<file path="config.mk">
export PLATFORM = asap7
export DESIGN_NAME = instr_decode_stage
export DESIGN_NICKNAME = d
export VERILOG_FILES = /design/src/rtl/instr_decode_stage.sv
export SDC_FILE = /design/constraint.sdc
export NUM_CORES = 1
export LEC_CHECK = 0
export ABC_AREA = 0
export BUFFER_PORTS_ARGS = -buffer_cell BUFx3_ASAP7_75t_R
export CORE_MARGIN = 2
export CORE_UTILIZATION = 55
export CORNER = BC
export DETAILED_ROUTE_END_ITERATION = 7
export PLACE_DENSITY = 0.82
export SLEW_MARGIN = 20
export SYNTH_ARGS = -nofsm -noshare
export SYNTH_HDL_FRONTEND = slang
export SYNTH_SLANG_ARGS = --single-unit
</file>
<file path="constraint.sdc">
# times in ps, capacitances in fF
create_clock -name clk -period 260 [get_ports clk]
set_input_delay 52 -clock clk [delete_from_list [all_inputs] [get_ports clk]]
set_output_delay 52 -clock clk [all_outputs]
set_load 5 [all_outputs]
</file>
<file path="src/rtl/instr_decode_stage.sv">
// instr_decode_stage: decodes 16-bit fetch words into fields and issues them through a 2-entry skid buffer; JMP redirects fetch and HLT stops it. Ports: clk, rst (sync active-low); fetch side if_valid/if_instr/if_pc in, if_ready out; issue side id_valid/id_opcode/id_rd/id_rs/id_rt/id_imm/id_pc/id_illegal out, id_ready in; redirect_valid/redirect_pc/halt out; stat_issued/stat_illegal out (live only with DECODE_STATS_EN).
module instr_decode_stage #(
  parameter int PC_W = 16,
  parameter int IW = 16
) (
  input  logic            clk,
  input  logic            rst,
  input  logic            if_valid,
  input  logic [IW-1:0]   if_instr,
  input  logic [PC_W-1:0] if_pc,
  output logic            if_ready,
  output logic            id_valid,
  input  logic            id_ready,
  output logic [3:0]      id_opcode,
  output logic [3:0]      id_rd,
  output logic [3:0]      id_rs,
  output logic [3:0]      id_rt,
  output logic [15:0]     id_imm,
  output logic [PC_W-1:0] id_pc,
  output logic            id_illegal,
  output logic            redirect_valid,
  output logic [PC_W-1:0] redirect_pc,
  output logic            halt,
  output logic [15:0]     stat_issued,
  output logic [15:0]     stat_illegal
);
  typedef enum logic [1:0] {RUN, FLUSH, HALTED} state_t;
  state_t state, state_n;
  logic [IW-1:0] out_instr, skid_instr;
  logic [PC_W-1:0] skid_pc, jmp_target;
  logic skid_valid, accept, push, pop, is_jmp, is_hlt, out_load, skid_load;
  logic id_valid_n, skid_valid_n;
  assign accept = if_valid & if_ready;
  // only RUN forwards; an accept during FLUSH is the dropped wrong-path word
  assign push = accept & (state == RUN);
  assign pop = id_valid & id_ready;
  assign is_jmp = push & (if_instr[15:12] == 4'hC);
  assign is_hlt = push & (if_instr[15:12] == 4'hF);
  // push only happens with an empty skid, since if_ready tracks !skid_valid
  assign out_load = push & (~id_valid | pop);
  assign skid_load = push & id_valid & ~pop;
  assign id_valid_n = (pop & skid_valid) | out_load | (id_valid & ~pop);
  assign skid_valid_n = skid_load | (skid_valid & ~pop);
  assign jmp_target = if_pc + PC_W'(1) + {{(PC_W-12){if_instr[11]}}, if_instr[11:0]};
  // a FLUSH entered with a full skid waits until if_ready rises, then drops one cycle
  always_comb begin
    state_n = state;
    if (state == RUN) state_n = is_jmp ? FLUSH : is_hlt ? HALTED : RUN;
    else if (state == FLUSH) state_n = if_ready ? RUN : FLUSH;
  end
  always_ff @(posedge clk) begin
    if (!rst) begin
      state <= RUN;
      if_ready <= 1'b1;
      id_valid <= 1'b0;
      skid_valid <= 1'b0;
      out_instr <= '0;
      id_pc <= '0;
      skid_instr <= '0;
      skid_pc <= '0;
      redirect_valid <= 1'b0;
      redirect_pc <= '0;
    end else begin
      state <= state_n;
      if_ready <= (state_n != HALTED) & ~skid_valid_n;
      id_valid <= id_valid_n;
      skid_valid <= skid_valid_n;
      if (pop & skid_valid) begin
        out_instr <= skid_instr;
        id_pc <= skid_pc;
      end else if (out_load) begin
        out_instr <= if_instr;
        id_pc <= if_pc;
      end
      if (skid_load) begin
        skid_instr <= if_instr;
        skid_pc <= if_pc;
      end
      redirect_valid <= is_jmp;
      if (is_jmp) redirect_pc <= jmp_target;
    end
  end
  assign id_opcode = out_instr[15:12];
  assign id_rd = out_instr[11:8];
  assign id_rs = out_instr[7:4];
  assign id_rt = out_instr[3:0];
  assign id_illegal = id_opcode inside {4'h9, 4'hA, 4'hB, 4'hD, 4'hE};
  assign id_imm = (id_opcode inside {4'h5, 4'h6, 4'h7, 4'h8}) ? {{12{out_instr[3]}}, out_instr[3:0]} :
                  (id_opcode == 4'hC) ? {{4{out_instr[11]}}, out_instr[11:0]} : 16'h0;
  assign halt = state == HALTED;
`ifdef DECODE_STATS_EN
  always_ff @(posedge clk) begin
    if (!rst) begin
      stat_issued <= '0;
      stat_illegal <= '0;
    end else begin
      if (pop && stat_issued != 16'hFFFF) stat_issued <= stat_issued + 16'd1;
      if (pop && id_illegal && stat_illegal != 16'hFFFF) stat_illegal <= stat_illegal + 16'd1;
    end
  end
`else
  assign stat_issued = '0;
  assign stat_illegal = '0;
`endif
endmodule

</file>
==> impl_results.md, run 1 <==
* Slew Limit Fails at 0
* Crit. Startpoint: out_instr[13]$_SDFFE_PN0P_
* GR Layer Usage M2 at 16.3%
* Reg power frac at 43.4%
* Mapped Cells at 601
* Port bufs at 104
* Post-synthesis compound-gate area fraction at 25.4%
* Clk pwr share at 27.7%
* Initial Util at 56.1%
* M4 wire length at 179 um
* Final hold vios at 0
* P_int at 905 uW
* Clock Sinks at 86
* Wire length per cell at 2.08 um
* CTS H-tree lvls at 3
* Simple-gate share of the synthesized area at 22.0%
* Slew margin rel. at 74.5%
* Worst min path class: in -> reg
* Crit-path max FO at 7
* Setup tns final at 0 ps
* Final setup skew at 2.84 ps
* Vias/cell at 7.00
* # IOs at 137
* Post-Layout Cell Count at 777
* Core area at 130 um2
* Setup Viol. Count Final at 0
* Switching share of power at 31.2%
* Hold_buf cts at 0
* Skew-Pair Late Insertion Delay at 48 ps
* Worst r2r src: state[1]$_SDFF_PN0_
* WL M2 at 564 um
* Syn Area/Cell at 0.121 um2
* Synth warn at 1
* Xor and xnor fraction of the mapped netlist area at 5.29%
* PD cells at 15700 nW/um2
* Post-synth top area cell: DFFHQNx1
* FILL cells at 692
* Global-route wire length before repair at 2540 um
* Longest Clk Path Bufs at 2
* M4 Usage GRT at 3.34%
* Vias in the first global route at 5066
* Comb pwr share at 28.9%
* Worst Path Arrival at 206 ps
* FF+latch count, synth at 86
* Clock tree root driver cell: BUFx4
* Status: complete, no violations
* Area share of the largest cell type after synthesis at 34.5%
* Antenna Cells at 0
* Routed via count at 5436
* Most used DFF post-synth: DFFHQNx1
* WP data required at 208 ps
* Grt ovf at 0
* Psw at 411 uW
* Final #Nets at 725
* CTS tree: done
* Max VDD drop at 5.81 mV
* CP Capture Type: primary output
* Placed inst area at 81.5 um2
* HP Start: id_ready
* Most used routing layer: M2
* DRC Markers at 0
* Tcrit/Tclk final at 99.4%
* M3 usage at 16.0%
* DR iter-0 viols at 174
* Post-synthesis sequential area ratio at 34.5%
* Largest family of logic cells by synthesized area: compound AO/OA/AOI/OAI gates
* Post-detail-place hpwl at 1270 um
* Final min period at 258 ps
* Leak Pwr at 54.6 nW
* Detail Route Antenna Nets at 0
* Synth-to-Final Area Change at 15.4%
* Async SR Flop Fraction at 0%
* Vert. Die Dim at 15.5 um
* Final GP Congestion at 0.579
* Synth area leaders: DFFHQNx1 (34%), OA211x2 (13%), NAND2x1 (9.5%)
* Max Cap Viol at 0
* Adder and majority gate portion of the synthesized area at 1.36%
* Netlist Area Pre-Place at 72.8 um2
* Share of cells above drive strength 1 at 42.9%
* TritonRoute pass-1 iters at 3
* GR Util All Layers at 8.05%
* Post-Place Cells at 757
* Clock transition at path regs at 20 ps
* Row count at 42
* Post-synth cell types at 34
* RSZ-0062 raised after global routing: true
* Die Area at 240 um2
* Die W at 15.5 um
* Final instance area at 84.0 um2
* Total wire length at 1620 um
* Fmax at 3870 MHz
* Critical setup path kind: reg -> out
* Post-Place Worst Slack at 18.3 ps
* Overall Power at 1.32 mW
* Largest net degree at the start of global routing at 66
* Inserted Clock Buffers at 9
* CP Launch Type: flop
* DR WL M3 at 771 um
* Final WS setup at 1.60 ps
* Worst Tran Pin Value at 81.5 ps
==> Yosys cell counts (8+ instances only) <==
| cell type | number |
|---|---|
| INVx1 | 60 |
| AO21x1 | 51 |
| BUFx2 | 66 |
| OA21x2 | 15 |
| AND3x1 | 10 |
| OAI21x1 | 9 |
| XOR2x2 | 17 |
| NOR2x1 | 41 |
| AND2x2 | 16 |
| OR2x2 | 8 |
| NAND2x1 | 79 |
| OA211x2 | 81 |
| DFFHQNx1 | 86 |
| OR3x1 | 12 |
==> worst max-delay path: stages, from the launching register on <==
cell      delay [ps]
DFFHQNx1          43
NAND2x1           14
BUFx3             17
OR3x1             20
AO21x2            20
BUFx6f            17
OAI21x1            7
BUFx3             18
==> path summary, 6_finish.rpt <==
check / to / slack [ps] / depth (start not counted)
max: id_imm[6] / 2 / 7
min: skid_valid$_SDFF_PN0_ / 21 / 3
max reg2reg: redirect_pc[5]$_SDFFE_PN0P_ / 43 / 6
min reg2reg: skid_valid$_SDFF_PN0_ / 47 / 2
==> placed cells by master (no fill, tap or decap), types with 2 or more instances in the layout <==
cell type  Yosys  layout
BUFx3          7     112
DFFHQNx1      86      85
OA211x2       81      81
NAND2x1       79      78
INVx1         60      60
AO21x1        51      49
NOR2x1        41      41
TIELOx1        1      32
XOR2x2        17      17
AND2x2        16      16
OA21x2        15      15
OR3x1         12      11
AND3x1        10      10
OAI21x1        9       9
BUFx4          0       9
OR2x2          8       8
BUFx6f         2       8
XNOR2x2        7       7
MAJx2          6       6
AND4x1         5       5
OR4x1          3       3
OR3x2          1       2
AO21x2         0       2
NOR3x1         2       2
AO221x2        2       2
AO221x1        2       2
AOI211x1       2       2
AOI21x1        2       2
AND5x1         2       2
BUFx4f         0       2
INVx3          0       2
==> sequential cells by signal (all words and copies together), names as in the netlist <==
signal,flops
out_instr,16
if_ready,1
skid_instr,16
id_valid,1
skid_valid,1
redirect_valid,1
state,2
id_pc,16
redirect_pc,16
skid_pc,16
==> repair_timing <==
action | in CTS | in global routing
pin swaps | 3 | 3
setup buffers | 4 | 0
gates resized for setup | 1 | 2
setup endpoints to repair | 12 | 12
==> power groups by stage <==
stage	clock network, mW	registers (mW)	logic, mW
finish	0.364	0.571	0.380
global route	0.380	0.573	0.396
CTS	0.367	0.571	0.381
detailed placement	0	0.591	0.375
global placement	0	0.590	0.372
floorplan	0	0.588	0.296
==> per-stage QoR <==
step / hold WS, ps / util, %
4_1_cts: 19.9 / 64.7
2_1_floorplan: 44.2 / -
3_5_place_dp: 47.5 / 62.8
6_report: 20.8 / 64.7
5_1_grt: 19.1 / 64.7
3_3_place_gp: 46.8 / 62.8
==> cell families after synthesis <==
family	Yosys count
AOI/OAI and AO/OA	169
xor gates and xnor gates	24
adders and majority gates	7
buffers and inverters	135
DFF	86
other	1
and+or+nand+nor	179
==> area by class of cell <==
| class | instances | area [um2] | area share (%) |
|---|---|---|---|
| timing repair buffer | 120 | 11.0 | 13.0 |
| tie | 32 | 1.40 | 1.67 |
| clock buffer | 13 | 1.82 | 2.17 |
| clock inverter | 3 | 0.248 | 0.295 |
| sequential | 86 | 25.1 | 29.9 |
| tap | 84 | 2.45 | 2.92 |
| multi-input combinational | 379 | 39.4 | 46.9 |
| inverter | 60 | 2.62 | 3.12 |
==> metal layers <==
layer | vias to the layer above | part of all wire [%]
M1 | 2133 | -
M2 | 2890 | 35
M3 | 323 | 48
M4 | 90 | 11
M5 | 0 | 6.3
M6 | 0 | 0
M7 | - | 0
Power figures use the tool's default switching activity.
==> run 2, diff against run 1 <==
RECOVER_POWER = 50   (was default)
==> run 2 against run 1 <==
Against the previous run: clock skew hardly changed; die area stayed put; maximum frequency hardly changed; via count is 0.40% higher; count of clock-buffer cells in the layout stayed put; combinational power is 2% lower; sequential share of layout area is 0.33 points higher; critical path type unchanged.
==> impl_results.md, run 2 (synthesized netlist as in run 1, its figures left out) <==
* Status: complete, no violations
* # IOs at 137
* Commonest non-fill, non-tap cell in the layout: DFFHQNx1
* GR Util All Layers at 8.05%
* Wire length per cell at 2.09 um
* Grt ovf at 0
* DR iter-0 viols at 160
* Overall Power at 1.31 mW
* FILL cells at 705
* Largest net degree at the start of global routing at 66
* Sequential Area at 25.1 um2
* Placed inst area at 81.5 um2
* Post-Place Worst Slack at 18.3 ps
* Routed via count at 5458
* Hold depth at 3
* Worst min path class: in -> reg
* Vias/cell at 7.02
* CTS H-tree lvls at 3
* Tcrit/Tclk final at 99.5%
* Max VDD drop at 5.79 mV
* Final hold vios at 0
* Skew-Pair Late Insertion Delay at 48 ps
* WP data required at 208 ps
* PD cells at 15700 nW/um2
* Longest Clk Path Bufs at 2
* Global-route wire length before repair at 2540 um
* Hold_buf cts at 0
* Worst Tran Pin Value at 148 ps
* Vert. Die Dim at 15.5 um
* CTS tree: done
* Worst Path Arrival at 207 ps
* Final #Nets at 725
* Crit-path max FO at 7
* RSZ-0062 raised after global routing: true
* Setup tns final at 0 ps
* R2r endpoint: id_pc[11]$_SDFFE_PN0P_
* Slew Limit Fails at 0
* CP Capture Type: primary output
* Leak Pwr at 52.7 nW
* Reg2reg path depth at 7
* Final min period at 259 ps
* R2R Setup Slk at 28 ps
* Vias in the first global route at 5066
* Final GP Congestion at 0.579
* Max Cap Viol at 0
* Row count at 42
* Critical setup path kind: reg -> out
* Clock tree root driver cell: BUFx4
* Crit. Startpoint: out_instr[12]$_SDFFE_PN0P_
* Antenna Cells at 0
* DRC Markers at 0
* Final WS setup at 1.43 ps
* Multi-input gate area at 39.4 um2
* Clock transition at path regs at 20 ps
* Core Util, Final at 64.0%
* Post-Layout Cell Count at 777
* Synth-to-Final Area Change at 14.2%
* Initial Util at 56.1%
* Final setup skew at 2.87 ps
* Setup Viol. Count Final at 0
* Fmax at 3870 MHz
* Detail Route Antenna Nets at 0
* Port bufs at 104
* CP Launch Type: flop
* Most frequent cells in the layout: DFFHQNx1 (85), OA211x2 (81), NAND2x1 (79)
* CP Capture Point: id_imm[7]
* TritonRoute pass-1 iters at 4
* Core area at 130 um2
* Total wire length at 1620 um
* Die Area at 240 um2
* Die W at 15.5 um
* Share of cells above drive strength 1 at 42.7%
* Post-Place Cells at 757
* Inserted Clock Buffers at 9
* Worst r2r src: id_valid$_SDFF_PN0_
* Slew margin rel. at 53.8%
* Post-detail-place hpwl at 1270 um
* Worst Hold Slack at 20.8 ps
* Clock Sinks at 86
* Final instance area at 83.1 um2
run 2: report_power, final:
| part | internal, mW | leakage [nW] | switching, mW | total, mW |
|---|---|---|---|---|
| combinational | 0.170 | 37.0 | 0.202 | 0.372 |
| sequential | 0.542 | 14.0 | 0.0288 | 0.571 |
| clock | 0.185 | 1.72 | 0.180 | 0.365 |
| total | 0.897 | 52.7 | 0.410 | 1.31 |
run 2: per-layer routing:
layer | wire length (um) | GRT usage (%)
M2 | 572 | 16.3
M3 | 773 | 16.0
M4 | 176 | 3.34
M5 | 100 | 3.61
M6 | 0 | 0
M7 | 0 | 0
run 2: how the worst min path moves through the flow:
stage / startpoint / endpoint / slack, ps
floorplan: redirect_pc[12]$_SDFFE_PN0P_ / redirect_pc[12]$_SDFFE_PN0P_ / 44
global route: id_ready / skid_valid$_SDFF_PN0_ / 19
CTS: id_ready / skid_valid$_SDFF_PN0_ / 20
detailed placement: skid_valid$_SDFF_PN0_ / skid_valid$_SDFF_PN0_ / 47
finish: id_ready / skid_valid$_SDFF_PN0_ / 21
global placement: skid_valid$_SDFF_PN0_ / skid_valid$_SDFF_PN0_ / 47
run 2: repair_timing:
action                                  CTS  global route
setup buffers                             4             0
hold endpoints to repair                  0             0
endpoints found under the setup margin   12            12
gates resized for setup                   1             2
pin swaps                                 3             3
run 2: worst max-delay path: stages (launching register included):
cell and delay, ps:
DFFHQNx1 42, NAND2x1 19, INVx1 8, OR3x1 22
AO21x2 22, BUFx6f 17, OAI21x1 7, BUFx3 18
run 2: layout make-up:
type / count / share of cell area, %
Sequential cell: 86 / 30.2
Clock inverter: 3 / 0.298
Tie cell: 32 / 1.68
Inverter: 60 / 3.16
Clock buffer: 13 / 2.19
Timing Repair Buffer: 120 / 12.2
Tap cell: 84 / 2.95
Multi-Input combinational cell: 379 / 47.4
==> run 3, diff against run 2 <==
CORE_MARGIN = default   (was 2)
REMOVE_ABC_BUFFERS = 1   (was default)
==> run 3 against run 2 <==
Against the previous run: the flow now finishes with violations (negative setup slack); wire length fell by 8.3%; worst hold slack improved by 1.0 ps; non-clock buffer count rose by 3; combinational power fell by 1%; sequential share of layout area barely moved; final cell count rose by 0.26%; via count fell by 0.99%; critical path depth did not move; die area fell by 24%; register-to-register slack got worse by 10 ps; utilization barely moved; design area barely moved.
==> impl_results.md, run 3 (synthesized netlist as in run 1, its figures left out) <==
* # IOs at 137
* Hold_buf cts at 0
* Final WS setup at -5.99 ps
* CTS tree: done
* Max Cap Viol at 0
* Critical Path Most Common Cell: BUFx3
* FILL cells at 715
* Reg2reg path depth at 6
* Fmax at 3760 MHz
* Clock Sinks at 86
* Worst path max stage delay at 48 ps
* Worst min path class: in -> reg
* Routed via count at 5404
* Global-route wire length before repair at 2400 um
* Max VDD drop at 6.17 mV
* Commonest non-fill, non-tap cell in the layout: DFFHQNx1
* Multi-input gate area at 39.4 um2
* DR WL M3 at 683 um
* Sequential Area at 25.1 um2
* Longest Clk Path Bufs at 2
* Share of cells above drive strength 1 at 42.7%
* Vias/cell at 6.94
* Clock tree root driver cell: BUFx4
* Final GP Congestion at 0.573
* Initial Util at 56.1%
* Worst Path Arrival at 214 ps
* Row count at 42
* DRC Markers at 0
* Failing checks: negative setup slack
* M4 wire length at 162 um
* Antenna Cells at 0
* Setup Viol. Count Final at 7
* Largest net degree at the start of global routing at 44
* Synth-to-Final Area Change at 14.2%
* PD cells at 15800 nW/um2
* Crit. Startpoint: out_instr[13]$_SDFFE_PN0P_
* Final min period at 266 ps
* CTS H-tree lvls at 3
* Slew Limit Fails at 0
* GR Util All Layers at 10.1%
* CP Capture Type: primary output
* Final instance area at 83.1 um2
* Final hold vios at 0
* Most frequent cells in the layout: DFFHQNx1 (86), OA211x2 (81), NAND2x1 (79)
* Worst Tran Pin Value at 142 ps
* Skew-Pair Late Insertion Delay at 48 ps
* Status: complete, but fails checks
* TritonRoute pass-1 iters at 4
* Die W at 13.5 um
* Port bufs at 104
* Leak Pwr at 53.2 nW
* Vias in the first global route at 5181
* Total wire length at 1490 um
* Inserted Clock Buffers at 9
* Detail Route Antenna Nets at 0
* Grt ovf at 0
* CP Capture Point: id_imm[10]
* WL M2 at 577 um
* Critical setup path kind: reg -> out
* Crit-path max FO at 4
* R2R Setup Slk at 18 ps
* Crit-path cells: NAND2x1, BUFx3, OR3x1, AO21x2, BUFx3, OAI21x1, BUFx3
* R2r endpoint: skid_pc[0]$_SDFFE_PN0P_
* Placed inst area at 81.3 um2
* CP Launch Type: flop
* RSZ-0062 raised after global routing: true
* Post-detail-place hpwl at 1110 um
* Wire length per cell at 1.91 um
* Post-Place Cells at 757
* Die Area at 182 um2
* Worst r2r src: if_ready$_SDFF_PN1_
* HP Start: id_ready
* Critical-path top delay cell: DFFHQNx1
* Clock transition at path regs at 19 ps
* DR iter-0 viols at 134
* WP data required at 208 ps
* Tcrit/Tclk final at 102%
* Slew margin rel. at 55.6%
* Final setup skew at 2.74 ps
* Core area at 130 um2
* Vert. Die Dim at 13.5 um
* Hold depth at 3
* Final #Nets at 728
* Post-Layout Cell Count at 779
-- run 3: cell count changes in the layout (fill, tap and decap cells not counted), sizes merged --
cell	previous run	this run
BUF	133	137
INV	63	61
-- run 3: cell type report --
type	count	area share (%)
Clock inverter	1	0.0877
Sequential cell	86	30.2
Timing Repair Buffer	123	12.2
Tie cell	32	1.68
Multi-Input combinational cell	379	47.3
Tap cell	84	2.95
Clock buffer	14	2.42
Inverter	60	3.16
-- run 3: how the worst min path moves through the flow --
stage                                         to
floorplan           redirect_pc[12]$_SDFFE_PN0P_
global placement    redirect_pc[12]$_SDFFE_PN0P_
detailed placement         skid_valid$_SDFF_PN0_
CTS                        skid_valid$_SDFF_PN0_
global route               skid_valid$_SDFF_PN0_
finish                     skid_valid$_SDFF_PN0_
-- run 3: routing by layer --
metal  share of wire [%]  GRT usage (%)  vias up
M1                     -              -     2138
M7                     0              0        -
M3                    46           18.7      354
M4                    11           4.11       72
M5                   4.3           3.76        0
M6                     0              0        0
M2                    39           23.2     2840
-- run 3: repair_timing --
action | CTS | global route
gates resized for setup | 4 | 0
setup buffers | 6 | 1
endpoints found under the setup margin | 12 | 12
gates cloned | 0 | 0
pin swaps | 2 | 1
-- run 3: through the flow --
| stage | hold slack, ps | utilization [%] | setup WS, ps | setup TNS (ps) | total power, mW |
|---|---|---|---|---|---|
| finish | 21.8 | 64.0 | -5.99 | -34.9 | 1.31 |
| global route | 18.8 | 64.0 | -14.4 | -124 | 1.35 |
| CTS | 20.3 | 64.7 | -7.94 | -47.3 | 1.32 |
| detailed placement | 47.1 | 62.6 | 15.6 | 0 | 0.960 |
| global placement | 47.0 | 62.6 | 18.7 | 0 | 0.956 |
| floorplan | 44.2 | - | -142 | -5313 | 0.866 |
-- run 3: critical path: cells and delay by family (launching register included) --
kind	cells	cell delay (ps)
AOI/OAI and AO/OA	2	30
buffers and inverters	3	54
DFF	1	48
and+or+nand+nor	2	32
-- run 3: report_power, final --
part	total, mW	switching (mW)	internal (mW)
Sequential	0.572	0.0294	0.542
Combinational	0.367	0.199	0.169
Clock	0.373	0.172	0.201
Total	1.31	0.400	0.912
